File: config.mk
export PLATFORM = ihp-sg13g2
export DESIGN_NAME = sonar_trigger_fsm
export DESIGN_NICKNAME = d
export VERILOG_FILES = /design/src/rtl/sonar_trigger_fsm.sv
export SDC_FILE = /design/constraint.sdc
export NUM_CORES = 1
export LEC_CHECK = 0
export BUFFER_PORTS_ARGS = -buffer_cell sg13g2_buf_2
export CAP_MARGIN = 20
export CORE_MARGIN = 20
export CORE_UTILIZATION = 50
export CTS_BUF_LIST = sg13g2_buf_4 sg13g2_buf_8
export CTS_CLUSTER_SIZE = 6
export DETAILED_ROUTE_END_ITERATION = 8
export GPL_TIMING_DRIVEN = 0
export PLACE_DENSITY = 0.69
export SLEW_MARGIN = 20
export SYNTH_ARGS = -nofsm -noshare
export SYNTH_HDL_FRONTEND = slang
export SYNTH_SLANG_ARGS = --single-unit
File: constraint.sdc
create_clock -name clk -period 1.7 [get_ports clk]
set_clock_uncertainty 0.05 [all_clocks]
set_input_delay 0.34 -clock clk [delete_from_list [all_inputs] [get_ports clk]]
set_output_delay 0.34 -clock clk [all_outputs]
set_load 0.03 [all_outputs]
File: src/rtl/sonar_trigger_fsm.sv
// rtl/sonar_trigger_fsm.sv - sonar trigger/echo-gate sequencer; optional echo filter via ECHO_DEGLITCH_EN
module sonar_trigger_fsm #(
    parameter int TRIG_CYCLES    = 500,
    parameter int TIMEOUT_CYCLES = 1900000,
    parameter int PERIOD_CYCLES  = 3000000,
    parameter int CNT_W          = 22
) (
    input  logic clk,
    input  logic rst,
    input  logic enable,
    input  logic echo,
    output logic trig,
    output logic gate,
    output logic done,
    output logic timeout
);

    typedef enum logic [2:0] {
        IDLE      = 3'd0,
        TRIG      = 3'd1,
        WAIT_ECHO = 3'd2,
        MEASURE   = 3'd3,
        HOLD      = 3'd4
    } state_t;

    localparam logic [CNT_W-1:0] TRIG_LAST = CNT_W'(TRIG_CYCLES - 1);
    localparam logic [CNT_W-1:0] TO_LAST   = CNT_W'(TIMEOUT_CYCLES - 1);
    localparam logic [CNT_W-1:0] PER_LAST  = CNT_W'(PERIOD_CYCLES - 1);
    localparam logic [CNT_W-1:0] CNT_ONE   = CNT_W'(1);

    state_t           state, state_d;
    logic [CNT_W-1:0] cnt, cnt_d;
    logic [CNT_W-1:0] per, per_d;
    logic             echo_m, echo_q, echo_s, echo_prev;
    logic             echo_rise, echo_fall;
    logic             trig_d, gate_d, done_d, timeout_d;

    always_ff @(posedge clk or posedge rst) begin
        if (rst) begin
            echo_m    <= 1'b0;
            echo_q    <= 1'b0;
        end else begin
            echo_m    <= echo;
            echo_q    <= echo_m;
        end
    end

`ifdef ECHO_DEGLITCH_EN
    // Output follows the synchronized level only once it has held for four samples.
    logic [2:0] hist;
    logic       echo_f;

    always_ff @(posedge clk or posedge rst) begin
        if (rst) begin
            hist   <= 3'b000;
            echo_f <= 1'b0;
        end else begin
            hist   <= {hist[1:0], echo_q};
            echo_f <= echo_s;
        end
    end

    assign echo_s = (hist == {3{echo_q}}) ? echo_q : echo_f;
`else
    assign echo_s = echo_q;
`endif

    always_ff @(posedge clk or posedge rst) begin
        if (rst) begin
            echo_prev <= 1'b0;
        end else begin
            echo_prev <= echo_s;
        end
    end

    assign echo_rise = echo_s & ~echo_prev;
    assign echo_fall = ~echo_s & echo_prev;

    always_ff @(posedge clk or posedge rst) begin
        if (rst) begin
            state <= IDLE;
            cnt   <= '0;
            per   <= '0;
        end else begin
            state <= state_d;
            cnt   <= cnt_d;
            per   <= per_d;
        end
    end

    always_comb begin
        state_d = state;
        cnt_d   = cnt + CNT_ONE;
        per_d   = (per == PER_LAST) ? per : per + CNT_ONE;
        case (state)
            IDLE: begin
                cnt_d = '0;
                if (enable) begin
                    state_d = TRIG;
                end
            end
            TRIG: begin
                if (cnt == TRIG_LAST) begin
                    state_d = WAIT_ECHO;
                    cnt_d   = '0;
                end
            end
            WAIT_ECHO: begin
                // A rise seen on the final wait cycle still starts a measurement.
                if (echo_rise) begin
                    state_d = MEASURE;
                    cnt_d   = '0;
                end else if (cnt == TO_LAST) begin
                    state_d = HOLD;
                    cnt_d   = '0;
                end
            end
            MEASURE: begin
                if (echo_fall || (cnt == TO_LAST)) begin
                    state_d = HOLD;
                    cnt_d   = '0;
                end
            end
            HOLD: begin
                cnt_d = '0;
                if (per == PER_LAST) begin
                    state_d = enable ? TRIG : IDLE;
                end
            end
            default: begin
                state_d = IDLE;
                cnt_d   = '0;
            end
        endcase
        if ((state_d == TRIG) && (state != TRIG)) begin
            per_d = '0;
        end
    end

    always_comb begin
        trig_d    = (state_d == TRIG);
        gate_d    = (state_d == MEASURE);
        done_d    = (state == MEASURE) && echo_fall;
        timeout_d = timeout;
        if ((state == WAIT_ECHO) && (state_d == HOLD)) begin
            timeout_d = 1'b1;
        end
        // A falling edge on the timeout cycle counts as a valid measurement.
        if ((state == MEASURE) && (state_d == HOLD)) begin
            timeout_d = ~echo_fall;
        end
    end

    always_ff @(posedge clk or posedge rst) begin
        if (rst) begin
            trig    <= 1'b0;
            gate    <= 1'b0;
            done    <= 1'b0;
            timeout <= 1'b0;
        end else begin
            trig    <= trig_d;
            gate    <= gate_d;
            done    <= done_d;
            timeout <= timeout_d;
        end
    end

endmodule

# Yosys cells after proc, flatten, opt, wreduce, memory -nomap -nowiden

Index checks and enable logic that the tools add are counted.

Register bits after elaboration: 54
Word-level logic and storage cells: 53
Input bits: 4

Mux-type cells: 17
Add/subtract/negate cells: 2
Reduce and logical (&&, ||, !) cells: 7
Equal/unequal tests: 12
Bitwise logic cells: 5

Operators with widths:

| operator                                                           | count |
|---|---|
| 22-bit 2-to-1 mux                                                  | 6 |
| 22-bit case mux with 3 select lines                                | 1 |
| 22-bit by 1-bit adder with 22-bit output (second input constant)   | 2 |
| 22-bit by 21-bit == test with 1-bit output (second input constant) | 1 |
| 22-bit == test (second input constant)                             | 1 |
| 22-bit by 9-bit == test with 1-bit output (second input constant)  | 1 |
| 3-bit 2-to-1 mux                                                   | 6 |
| 3-bit case mux with 5 select lines                                 | 1 |
| 3-bit by 2-bit == test with 1-bit output (second input constant)   | 3 |
| 3-bit by 1-bit == test with 1-bit output (second input constant)   | 2 |
| 3-bit == test (second input constant)                              | 2 |
| 1-bit logical AND                                                  | 4 |
| 3-bit logical NOT                                                  | 1 |
| 1-bit 2-to-1 mux                                                   | 3 |
| 3-bit by 1-bit != test with 1-bit output (second input constant)   | 1 |
| 1-bit NOT                                                          | 3 |
| 1-bit bitwise AND                                                  | 2 |
| 2-bit by 1-bit != test with 1-bit output (second input constant)   | 1 |
| 2-bit nonzero test                                                 | 1 |
| 1-bit logical OR                                                   | 1 |

# Depth between registers and ports, before layout

Gate-level depths: netlist of run 1.

Word-level depth: 9
Gate-level depth with buffers: 6

# Worst setup path before layout of run 1

No wires, ideal clock.

Path kind: register -> register
Start: reg cnt[2]
End: reg cnt[21]
Required time: 1,532 ps
Arrival: 1,113 ps
Slack: 419 ps
Path buffers: 1
Stages on the path, launching flop included: 7
Library setup time: 118 ps
Period minus slack after synthesis: 1,281 ps
Path through: dfrbpq_1 > nand4_1 > buf_1 > nor4_2 > nand4_1 > xnor2_1 > and2_1

Cells in the longest elaborated chain, start to end: 4

RTL lines:

| item                                                                                                   | line         | source |
|---|---|---|
| start, declared                                                                                        | 32           | `logic [CNT_W-1:0] cnt, cnt_d;` |
| start signal, assigned                                                                                 | 86           | `cnt <= cnt_d;` |
| 22-bit by 1-bit adder with 22-bit output or 22-bit by 21-bit == test with 1-bit output (tied branches) | 93, 113, 119 |  |
| 22-bit 2-to-1 mux or 1-bit logical OR (tied branches)                                                  | 113, 119     |  |
| 22-bit 2-to-1 mux (on tied branches)                                                                   | 110, 119     |  |
| 22-bit case mux with 3 select lines *                                                                  | 95           | `case (state)` |
| named net cnt_d[21]                                                                                    | 32           |  |

The timed path passes the listed nets; every way through them passes the cells marked *.
A chain may end at the register's enable or synchronous reset.

# Final worst setup path of run 1

Start: reg per[4]
End: reg state[0]

Cells in the longest elaborated chain, start to end: 3

RTL lines:

| item                               | line | source |
|---|---|---|
| start, declared                    | 33   | `logic [CNT_W-1:0] per, per_d;` |
| start signal, assigned             | 87   | `per <= per_d;` |
| 22-bit == test                     | 126  | `if (per == PER_LAST) begin` |
| 3-bit 2-to-1 mux                   | 126  |  |
| 3-bit case mux with 5 select lines | 95   |  |
| named net state_d[0]               | 31   | `state_t state, state_d;` |
| end signal, assigned               | 85   | `state <= state_d;` |
| end, declared                      | 31   |  |

The timed path passes the listed nets, and every way through them passes these cells.

==> key figures, run 1 <==
Die
  • Initial core utilization: 0.528
  • IO Pins: 8
  • Die footprint: a little under 0.02 mm2
  • Rows: 25
  • Die Width: 140 um
  • Tap cells: 0
  • Core area: between 0.009 and 0.01 mm2
  • Chip height: between 100 and 150 um

Timing
  • Final Cycle Share: 0.880
  • Final hold vios: 0
  • Pins over their fanout limit: 0
  • Worst Max-Slew Pin Slew: ~0.37 ns
  • Final Setup Violations: 0
  • RSZ-0062 raised after global routing: false
  • Max transition margin: 0.851
  • Tmin final: around 1.5 ns
  • Final Worst Setup Slack: ~0.20 ns
  • Final-report max-slew violation count: 0
  • Setup TNS: 0 ns
  • Fmax: 668 MHz

Routing
  • Vias: around 2000
  • Post-route ant nets: 0
  • Wire per inst: around 23 um
  • DRC viols: 0
  • DRT iter0 DRCs: about 140
  • Via density: between 6 and 7
  • Final WL: around 7200 um
  • Drt first pass iters: 4

Clocking
  • Total CTS buffers: 9
  • Max clock buf depth: 2
  • Root buf cell: buf_4
  • Skew-Pair Late Insertion Delay: 0.23 ns
  • Clk slew on worst S/H paths: ~0.050 ns
  • H-tree depth: 3
  • Post-CTS sizing: 0
  • CTS tree: built
  • Sink Count: 54

Worst setup path
  • Setup CP Type: reg2reg
  • Crit-path max cell delay: 0.23 ns
  • Crit. End Element: register
  • Worst Path Arrival: between 1.5 and 2 ns
  • Cells along the critical path: nand3_1 > nor2_2 > nand4_1 > a21oi_2 > buf_8 > buf_1 > or3_1
  • Family with the most delay on the worst path: simple AND/OR/NAND/NOR gates
  • CP required: about 1.8 ns
  • Reg2Reg Depth: 7
  • Critical Path Slowest Stage Cell: nand3_1
  • CP Launch Type: register
  • Levels on crit path: 7
  • CP Max Fanout: 8
  • Buf+Inv Stages, Crit Path: 2

Global routing
  • Largest net degree at the start of global routing: 9
  • Initial antenna violation count: 0
  • Gr usage total: 0.0527
  • Number of global-route vias before repair: around 2100
  • GRT overflow: 0
  • First-pass GRT wire length: roughly 12000 um

Synth
  • Seq cells post-synth: 54
  • Yosys warning count: 1
  • Largest cells by area after synthesis: dfrbpq_1, nor2_1, xor2_1, xnor2_1, nand3_1
  • Syn_area_per_cell: roughly 18 um2
  • Mapped Nets: between 200 and 300
  • Yosys top cell area share: 0.534
  • Post-synth top area cell: dfrbpq_1
  • Yosys cell types: 31
  • Cell area after synthesis: around 0.005 mm2
  • Seq/Total Area, Yosys: 0.534
  • Instance count of the mapped netlist: 282

Layout
  • Area growth from synthesis to layout: 6.81%
  • Largest registers in the final layout: cnt x22, per x22, state x3
  • Commonest non-fill, non-tap cell in the layout: dfrbpq_1
  • Number of diodes: 0
  • Share of cells above drive strength 1: 0.0755
  • Most used cells in the layout excluding fill and tap cells: dfrbpq_1, nor2_1, xor2_1
  • Layout Nets: 322

Worst hold path
  • Hold Crit Depth: 1
  • Tightest Hold Check Type: in2reg

Pwr
  • Power Dens Cells: approximately 500 mW/mm2
  • VDD IR max: 3050 uV
  • LEAKAGE: between 200 and 300 nW

Placement
  • Pre-CTS setup slack: -0.0653 ns
  • Final GP Congestion: around 0.46
  • PortBufs: 7
  • Detailed Place HPWL: roughly 5400 um

Job
  • Max-Cap Viols: 0

Outcome
  • Outcome: finished, final reports clean
-- cell usage after synthesis, drive strengths merged --
cell type / number
xnor2: 15
and4: 3
nand2: 14
xor2: 22
mux2: 1
o21ai: 4
nand4: 13
and3: 4
dfrbpq: 54
a22oi: 1
inv: 7
or4: 3
a221oi: 2
nor2: 46
nor3: 10
or2: 2
buf: 5
or3: 2
nor4: 11
a21oi: 12
nor2b: 7
a21o: 2
nand2b: 9
nand3: 21
and2: 12
-- worst paths after layout --
| path | startpoint | end | slack, ns |
|---|---|---|---|
| worst max-delay path | per[4] | state[0] | 0.20 |
| worst min-delay path | echo | echo_m | 0.15 |
| worst max register to register | per[4] | state[0] | 0.20 |
| worst min register to register | echo_m | echo_q | 0.16 |
| max in group asynchronous | rst | cnt[15] | 0.89 |
| min in group asynchronous | rst | cnt[5] | 0.56 |
-- area by class of cell --
type,count,area (um2)
buffer,5,59.9
inverter,7,38.1
clock inverter,2,10.9
multi-input combinational,216,2210
clock buffer,9,131
fill,499,4100
sequential,54,2650
timing repair buffer,25,196
-- metrics by stage --
step           cells   util  power [mW]  instance area, um2  hold slack [ns]
2_1_floorplan    282      -        2.21                4960            0.134
3_3_place_gp     289  0.534        2.27                5020            0.154
3_5_place_dp     304  0.546        2.29                5130            0.150
4_1_cts          316  0.562        2.73                5280            0.138
5_1_grt          318  0.564        2.82                5290            0.125
6_report         318  0.564        2.72                5290            0.145
-- where the power goes --
group	internal, mW	switching, mW	total [mW]
Clock	0.199	0.257	0.456
Sequential	1.91	0.0909	2.00
Combinational	0.132	0.132	0.264
-- metal layers --
layer   track usage  wire length (um)  part of all wire  vias to the layer above
Metal1            -                 -                 -                     1094
Metal2        0.126              3760              0.52                      917
Metal3       0.0890              3390              0.47                        8
Metal4            0                25            0.0035                        0
Metal5            0                 0                 0                        -
-- kinds of logic (layout without fill, tap and decap cells) --
family	after synthesis	after routing	synth area share
compound gates	21	21	0.0447
xor+xnor	37	37	0.108
buf+inv	12	48	0.0198
flops	54	54	0.534
mux	1	1	0.00366
simple gates	157	157	0.290
-- timing repair --
action,in CTS,in global routing
setup buffers,1,2
endpoints found under the hold margin,0,0
pin swaps,1,1
hold buffers,0,0
endpoints found under the setup margin,16,11
Note: power is estimated with default switching activity, not from simulation.
==> run 2, diff against run 1 <==
Settings changed: BUFFER_PORTS_ARGS -buffer_cell sg13g2_buf_2 to -buffer_cell sg13g2_buf_1.
==> run 2 against run 1 <==
Net effect: fmax increased by 1.4%; highest routed layer unchanged; final area down 0.14%; combinational power is 2% higher; non-clock buffer count unchanged; critical endpoint is now cnt[17]; critical path type unchanged; register-to-register slack gained 0.02 ns; clock power is essentially flat; worst hold slack worse by 0.0069 ns; core utilization shrank 0.077 points; wire length up 1.2%.
==> key figures, run 2 (synthesized netlist as in run 1, its figures left out) <==
Clocking
  • Sink Count: 54 (unchanged)
  • Hold buffer count at CTS: 0 (unchanged)
  • Total CTS buffers: 9 (unchanged)
  • Clk slew on worst S/H paths: 0.05 ns (about the same)
  • Skew-Pair Late Insertion Delay: 0.23 ns (about the same)
  • H-tree depth: 3 (unchanged)
  • Root buf cell: buf_4 (unchanged)
  • CTS tree: built (unchanged)
  • Post-CTS sizing: 0 (unchanged)
  • Max clock buf depth: 2 (unchanged)

Pwr
  • P_int: 2.24 mW (about the same)
  • LEAKAGE: 278 nW (was 280 nW)
  • VDD IR max: 3180 uV (was 3050 uV)
  • Switching pwr: 0.493 mW (was 0.480 mW)
  • Sw Share: 0.180 (was 0.176)
  • Reg power frac: 0.734 (was 0.735)
  • Power Dens Cells: 518 mW/mm2 (was 514 mW/mm2)
  • Clock Power Share: 0.168 (about the same)
  • Logic gate share of total power: 0.098 (was 0.097)

Placement
  • Post-DP Area: 0.00511 mm2 (was 0.00513 mm2)
  • Placed cells: 304 (unchanged)
  • Detailed Place HPWL: 5420 um (was 5390 um)
  • Pre-CTS setup slack: -0.0438 ns (was -0.0653 ns)
  • Final GP Congestion: 0.461 (about the same)
  • PortBufs: 7 (unchanged)

Routing
  • Vias: 2055 (was 2019)
  • Final WL: 7260 um (was 7170 um)
  • DRT iter0 DRCs: 96 (was 135)
  • Drt first pass iters: 4 (unchanged)
  • Via density: 6.46 (was 6.35)
  • Post-route ant nets: 0 (unchanged)
  • Wire per inst: 22.8 um (was 22.6 um)
  • DRC viols: 0 (unchanged)

Layout
  • Non-filler cells, final: 318 (unchanged)
  • Layout Nets: 322 (unchanged)
  • Post-route cell area: 0.00529 mm2 (about the same)
  • Largest registers in the final layout: cnt x22, per x22, state x3 (unchanged)
  • Fillers: 510 (was 499)
  • Reg area: 0.00265 mm2 (unchanged)
  • Multi-input combinational cell area: 0.00221 mm2 (unchanged)
  • Area growth from synthesis to layout: 6.66% (was 6.81%)
  • Most used cells in the layout excluding fill and tap cells: dfrbpq_1, nor2_1, buf_1 (was dfrbpq_1, nor2_1, xor2_1)
  • Share of cells above drive strength 1: 0.0535 (was 0.0755)
  • Commonest non-fill, non-tap cell in the layout: dfrbpq_1 (unchanged)
  • Number of diodes: 0 (unchanged)

Global routing
  • GRT overflow: 0 (unchanged)
  • Initial antenna violation count: 0 (unchanged)
  • First-pass GRT wire length: 12200 um (was 12000 um)
  • Largest net degree at the start of global routing: 9 (unchanged)
  • Gr usage total: 0.0538 (was 0.0527)
  • Number of global-route vias before repair: 2139 (was 2111)

Timing
  • Final-report max-slew violation count: 0 (unchanged)
  • Final hold vios: 0 (unchanged)
  • Max transition margin: 0.839 (was 0.851)
  • Final Worst Setup Slack: 0.225 ns (was 0.204 ns)
  • Worst Max-Slew Pin Slew: 0.403 ns (was 0.373 ns)
  • Final Setup Violations: 0 (unchanged)
  • Tmin final: 1.48 ns (was 1.50 ns)
  • RSZ-0062 raised after global routing: false (unchanged)
  • Pins over their fanout limit: 0 (unchanged)
  • Final Cycle Share: 0.868 (was 0.880)
  • Fmax: 678 MHz (was 668 MHz)

Die
  • Tap cells: 0 (unchanged)
  • Die footprint: 0.0195 mm2 (unchanged)
  • IO Pins: 8 (unchanged)
  • Die Width: 140 um (unchanged)
  • Chip height: 140 um (unchanged)
  • Core area: 0.00939 mm2 (unchanged)
  • Initial core utilization: 0.528 (unchanged)
  • Rows: 25 (unchanged)

Worst setup path
  • CP Max Fanout: 8 (unchanged)
  • Flop-to-flop setup slack: 0.22 ns (was 0.20 ns)
  • CP required: 1.77 ns (was 1.76 ns)
  • Start point of the critical path: cnt[3] (was per[4])
  • Worst r2r src: cnt[3] (was per[4])
  • CP Launch Type: register (unchanged)
  • Setup CP Type: reg2reg (unchanged)
  • Worst Path Arrival: 1.54 ns (was 1.56 ns)
  • Crit. End Element: register (unchanged)

Job
  • Max-Cap Viols: 0 (unchanged)

Outcome
  • Outcome: finished, final reports clean (unchanged)

Worst hold path
  • Tightest Hold Check Type: in2reg (unchanged)
  • Min-delay src: echo (unchanged)
[run 2: cell count changes in the layout (fill, tap and decap cells not counted)]
cell   before  now
buf_1      20   27
buf_4      10   11
buf_2       8    0
[run 2: worst paths after layout]
check,depth (start not counted),endpoint
max,6,cnt[17]
min,1,echo_m
max reg2reg,6,cnt[17]
min reg2reg,0,echo_q
max in group asynchronous,4,cnt[4]
min in group asynchronous,4,per[15]
[run 2: metrics by stage]
stage          hold slack [ns]   util  TNS (ns)  total power, mW
6_report                 0.138  0.563         0             2.74
5_1_grt                  0.110  0.563         0             2.83
4_1_cts                  0.128  0.561         0             2.74
3_5_place_dp             0.151  0.545    -0.220             2.29
3_3_place_gp             0.154  0.533    -12.47             2.27
2_1_floorplan            0.134      -         0             2.21
[run 2: routing by layer]
| layer | GRT usage | wire length (um) | vias up |
|---|---|---|---|
| Metal2 | 0.133 | 3710 | 942 |
| Metal1 | - | - | 1087 |
| Metal3 | 0.0876 | 3400 | 26 |
| Metal5 | 0 | 0 | - |
| Metal4 | 0 | 149 | 0 |
[run 2: timing repair]
| item | in CTS | in global routing |
|---|---|---|
| pin swaps | 1 | 1 |
| endpoints found under the setup margin | 15 | 10 |
| setup buffers | 1 | 2 |
| hold endpoints to repair | 0 | 0 |
[run 2: area by class of cell]
class                           instances  share of cell area
Clock buffer                            9              0.0247
Timing Repair Buffer                   25              0.0357
Inverter                                7             0.00721
Sequential cell                        54               0.501
Clock inverter                          2             0.00206
Buffer                                  5              0.0113
Multi-Input combinational cell        216               0.418
[run 2: power by group through the flow]
stage	registers (mW)	logic (mW)	clock network [mW]
after detailed placement	2.03	0.257	0
after global routing	2.02	0.298	0.516
final	2.01	0.269	0.459
after floorplan	2.01	0.208	0
after global placement	2.03	0.241	0
after CTS	2.00	0.259	0.476
[run 2: worst max-delay path: stages (launching register included)]
cell and delay [ns]:
dfrbpq_1 0.22, nand4_1 0.13, buf_1 0.18, nor4_1 0.26, and2_1 0.20, o21ai_1 0.21, and2_1 0.13
==> run 3, diff against run 2 <==
==> constraint.sdc (replaced) <==
create_clock -name clk -period 1.7 [get_ports clk]
set_clock_uncertainty 0.05 [all_clocks]
set_input_delay 0.17 -clock clk [delete_from_list [all_inputs] [get_ports clk]]
set_output_delay 0.17 -clock clk [all_outputs]
set_load 0.03 [all_outputs]
==> run 3 against run 2 <==
Net effect: clock power barely moved; first-iteration DRC count rose by 14%; total power barely moved; count of clock-buffer cells in the layout did not move; critical endpoint unchanged; largest power group unchanged.
==> key figures, run 3 (synthesized netlist as in run 1, its figures left out) <==
Routing
  • Via density: 6.48 (was 6.46)
  • Metal3 wire length: 3400 um (about the same)
  • Metal2 WL: 3660 um (was 3710 um)
  • Post-route ant nets: 0 (unchanged)
  • Final WL: 7270 um (was 7260 um)
  • Wire per inst: 22.8 um (about the same)
  • DRC viols: 0 (unchanged)
  • DRT iter0 DRCs: 109 (was 96)
  • Vias: 2066 (was 2055)
  • Drt first pass iters: 4 (unchanged)
  • WL Metal4: 202 um (was 149 um)

Timing
  • Final hold vios: 0 (unchanged)
  • Worst hold slack: 0.165 ns (was 0.138 ns)
  • Final-report max-slew violation count: 0 (unchanged)
  • Final Cycle Share: 0.867 (was 0.868)
  • Tmin final: 1.47 ns (was 1.48 ns)
  • Final Setup Violations: 0 (unchanged)
  • Pins over their fanout limit: 0 (unchanged)
  • RSZ-0062 raised after global routing: false (unchanged)
  • Fmax: 678 MHz (about the same)
  • Worst Max-Slew Pin Slew: 0.403 ns (about the same)
  • Max transition margin: 0.839 (unchanged)

Clocking
  • Sink Count: 54 (unchanged)
  • Max clock buf depth: 2 (unchanged)
  • CTS tree: built (unchanged)
  • Clk slew on worst S/H paths: 0.05 ns (about the same)
  • Post-CTS sizing: 0 (unchanged)
  • Total CTS buffers: 9 (unchanged)
  • Skew-Pair Late Insertion Delay: 0.23 ns (about the same)
  • Root buf cell: buf_4 (unchanged)
  • H-tree depth: 3 (unchanged)

Global routing
  • Gr usage total: 0.0539 (was 0.0538)
  • First-pass GRT wire length: 12200 um (about the same)
  • GRT overflow: 0 (unchanged)
  • Initial antenna violation count: 0 (unchanged)
  • Largest net degree at the start of global routing: 9 (unchanged)
  • Number of global-route vias before repair: 2145 (was 2139)

Die
  • Core area: 0.00939 mm2 (unchanged)
  • Die Width: 140 um (unchanged)
  • IO Pins: 8 (unchanged)
  • Chip height: 140 um (unchanged)
  • Tap cells: 0 (unchanged)
  • Die footprint: 0.0195 mm2 (unchanged)
  • Rows: 25 (unchanged)
  • Initial core utilization: 0.528 (unchanged)

Worst hold path
  • Hold Crit Depth: 0 (was 1)
  • Min-delay src: echo_m (was echo)
  • Tightest Hold Check Type: reg2reg (was in2reg)
  • Worst hold endpoint: echo_q (was echo_m)

Layout
  • Number of diodes: 0 (unchanged)
  • Share of cells above drive strength 1: 0.0533 (was 0.0535)
  • Most used cells in the layout excluding fill and tap cells: dfrbpq_1, nor2_1, buf_1 (unchanged)
  • Fillers: 509 (was 510)
  • Commonest non-fill, non-tap cell in the layout: dfrbpq_1 (unchanged)
  • Area growth from synthesis to layout: 6.99% (was 6.66%)
  • Post-route cell area: 0.00530 mm2 (was 0.00529 mm2)
  • Layout Nets: 323 (was 322)
  • Largest registers in the final layout: cnt x22, per x22, state x3 (unchanged)

Pwr
  • VDD IR max: 3180 uV (about the same)
  • Logic gate share of total power: 0.098 (about the same)
  • Reg power frac: 0.734 (about the same)
  • P_int: 2.24 mW (about the same)
  • LEAKAGE: 278 nW (about the same)
  • Clock Power Share: 0.168 (about the same)
  • Switching pwr: 0.492 mW (was 0.493 mW)
  • Sw Share: 0.180 (about the same)
  • Power Dens Cells: 516 mW/mm2 (was 518 mW/mm2)
  • Pwr Total: 2.74 mW (about the same)

Placement
  • Post-DP Area: 0.00511 mm2 (unchanged)
  • Final GP Congestion: 0.461 (unchanged)
  • Detailed Place HPWL: 5420 um (unchanged)
  • PortBufs: 7 (unchanged)

Worst setup path
  • Crit. End Element: register (unchanged)
  • Flop-to-flop setup slack: 0.23 ns (was 0.22 ns)
  • Reg2Reg Depth: 6 (unchanged)
  • Setup CP Type: reg2reg (unchanged)
  • CP required: 1.77 ns (about the same)
  • Worst r2r src: cnt[3] (unchanged)
  • Reg2reg end: cnt[17] (unchanged)
  • Worst Path Arrival: 1.54 ns (about the same)
  • CP Launch Type: register (unchanged)
  • CP Max Fanout: 8 (unchanged)

Outcome
  • Outcome: finished, final reports clean (unchanged)

Job
  • Max-Cap Viols: 0 (unchanged)
-- run 3: changes by cell type in the layout (fill, tap and decap cells not counted), sizes merged --
cell         delta
dlygate4sd3     +1
-- run 3: area by class of cell --
type,instances,area [um2],area share
Sequential cell,54,2650,0.499
Clock buffer,9,131,0.0246
Timing Repair Buffer,26,205,0.0387
Inverter,7,38.1,0.00719
Buffer,5,59.9,0.0113
Clock inverter,2,10.9,0.00205
Multi-Input combinational cell,216,2210,0.417
-- run 3: critical path, stage by stage, from the launching register on --
cell	delay, ns
dfrbpq_1	0.22
nand4_1	0.13
buf_1	0.18
nor4_1	0.26
and2_1	0.20
o21ai_1	0.21
and2_1	0.13
-- run 3: metrics by stage --
| stage | cells | TNS [ns] | worst slack [ns] | utilization |
|---|---|---|---|---|
| after floorplan | 282 | 0 | 0.326 | - |
| after global placement | 289 | -3.29 | -0.0710 | 0.533 |
| after detailed placement | 304 | -0.220 | -0.0438 | 0.545 |
| after CTS | 317 | 0 | 0.134 | 0.562 |
| after global routing | 319 | 0 | 0.0742 | 0.565 |
| final | 319 | 0 | 0.226 | 0.565 |
-- run 3: layer usage --
layer	global-route usage	vias to the layer above	share of wire
Metal1	-	1091	-
Metal2	0.133	938	0.50
Metal3	0.0878	37	0.47
Metal4	0	0	0.028
Metal5	0	-	0
-- run 3: worst max path at each step --
stage	slack, ns	startpoint	endpoint	cells after the start
after floorplan	0.33	rst	cnt[0]	1
after CTS	0.13	per[2]	state[0]	7
after detailed placement	-0.04	per[2]	state[0]	7
after global routing	0.07	per[4]	state[0]	7
after global placement	-0.07	rst	per[4]	2
final	0.23	cnt[3]	cnt[17]	6
-- run 3: power by group through the flow --
stage	Clock (mW)	Combinational, mW	Sequential [mW]
after CTS	0.476	0.260	2.00
after global routing	0.516	0.300	2.02
after global placement	0	0.241	2.03
after floorplan	0	0.208	2.01
after detailed placement	0	0.257	2.03
final	0.459	0.269	2.01
-- run 3: timing repair --
| action | 4_1_cts | 5_1_grt |
|---|---|---|
| setup buffers | 1 | 2 |
| endpoints found under the setup margin | 15 | 10 |
| hold buffers | 1 | 0 |
| pin swaps | 1 | 1 |
| endpoints found under the hold margin | 1 | 0 |
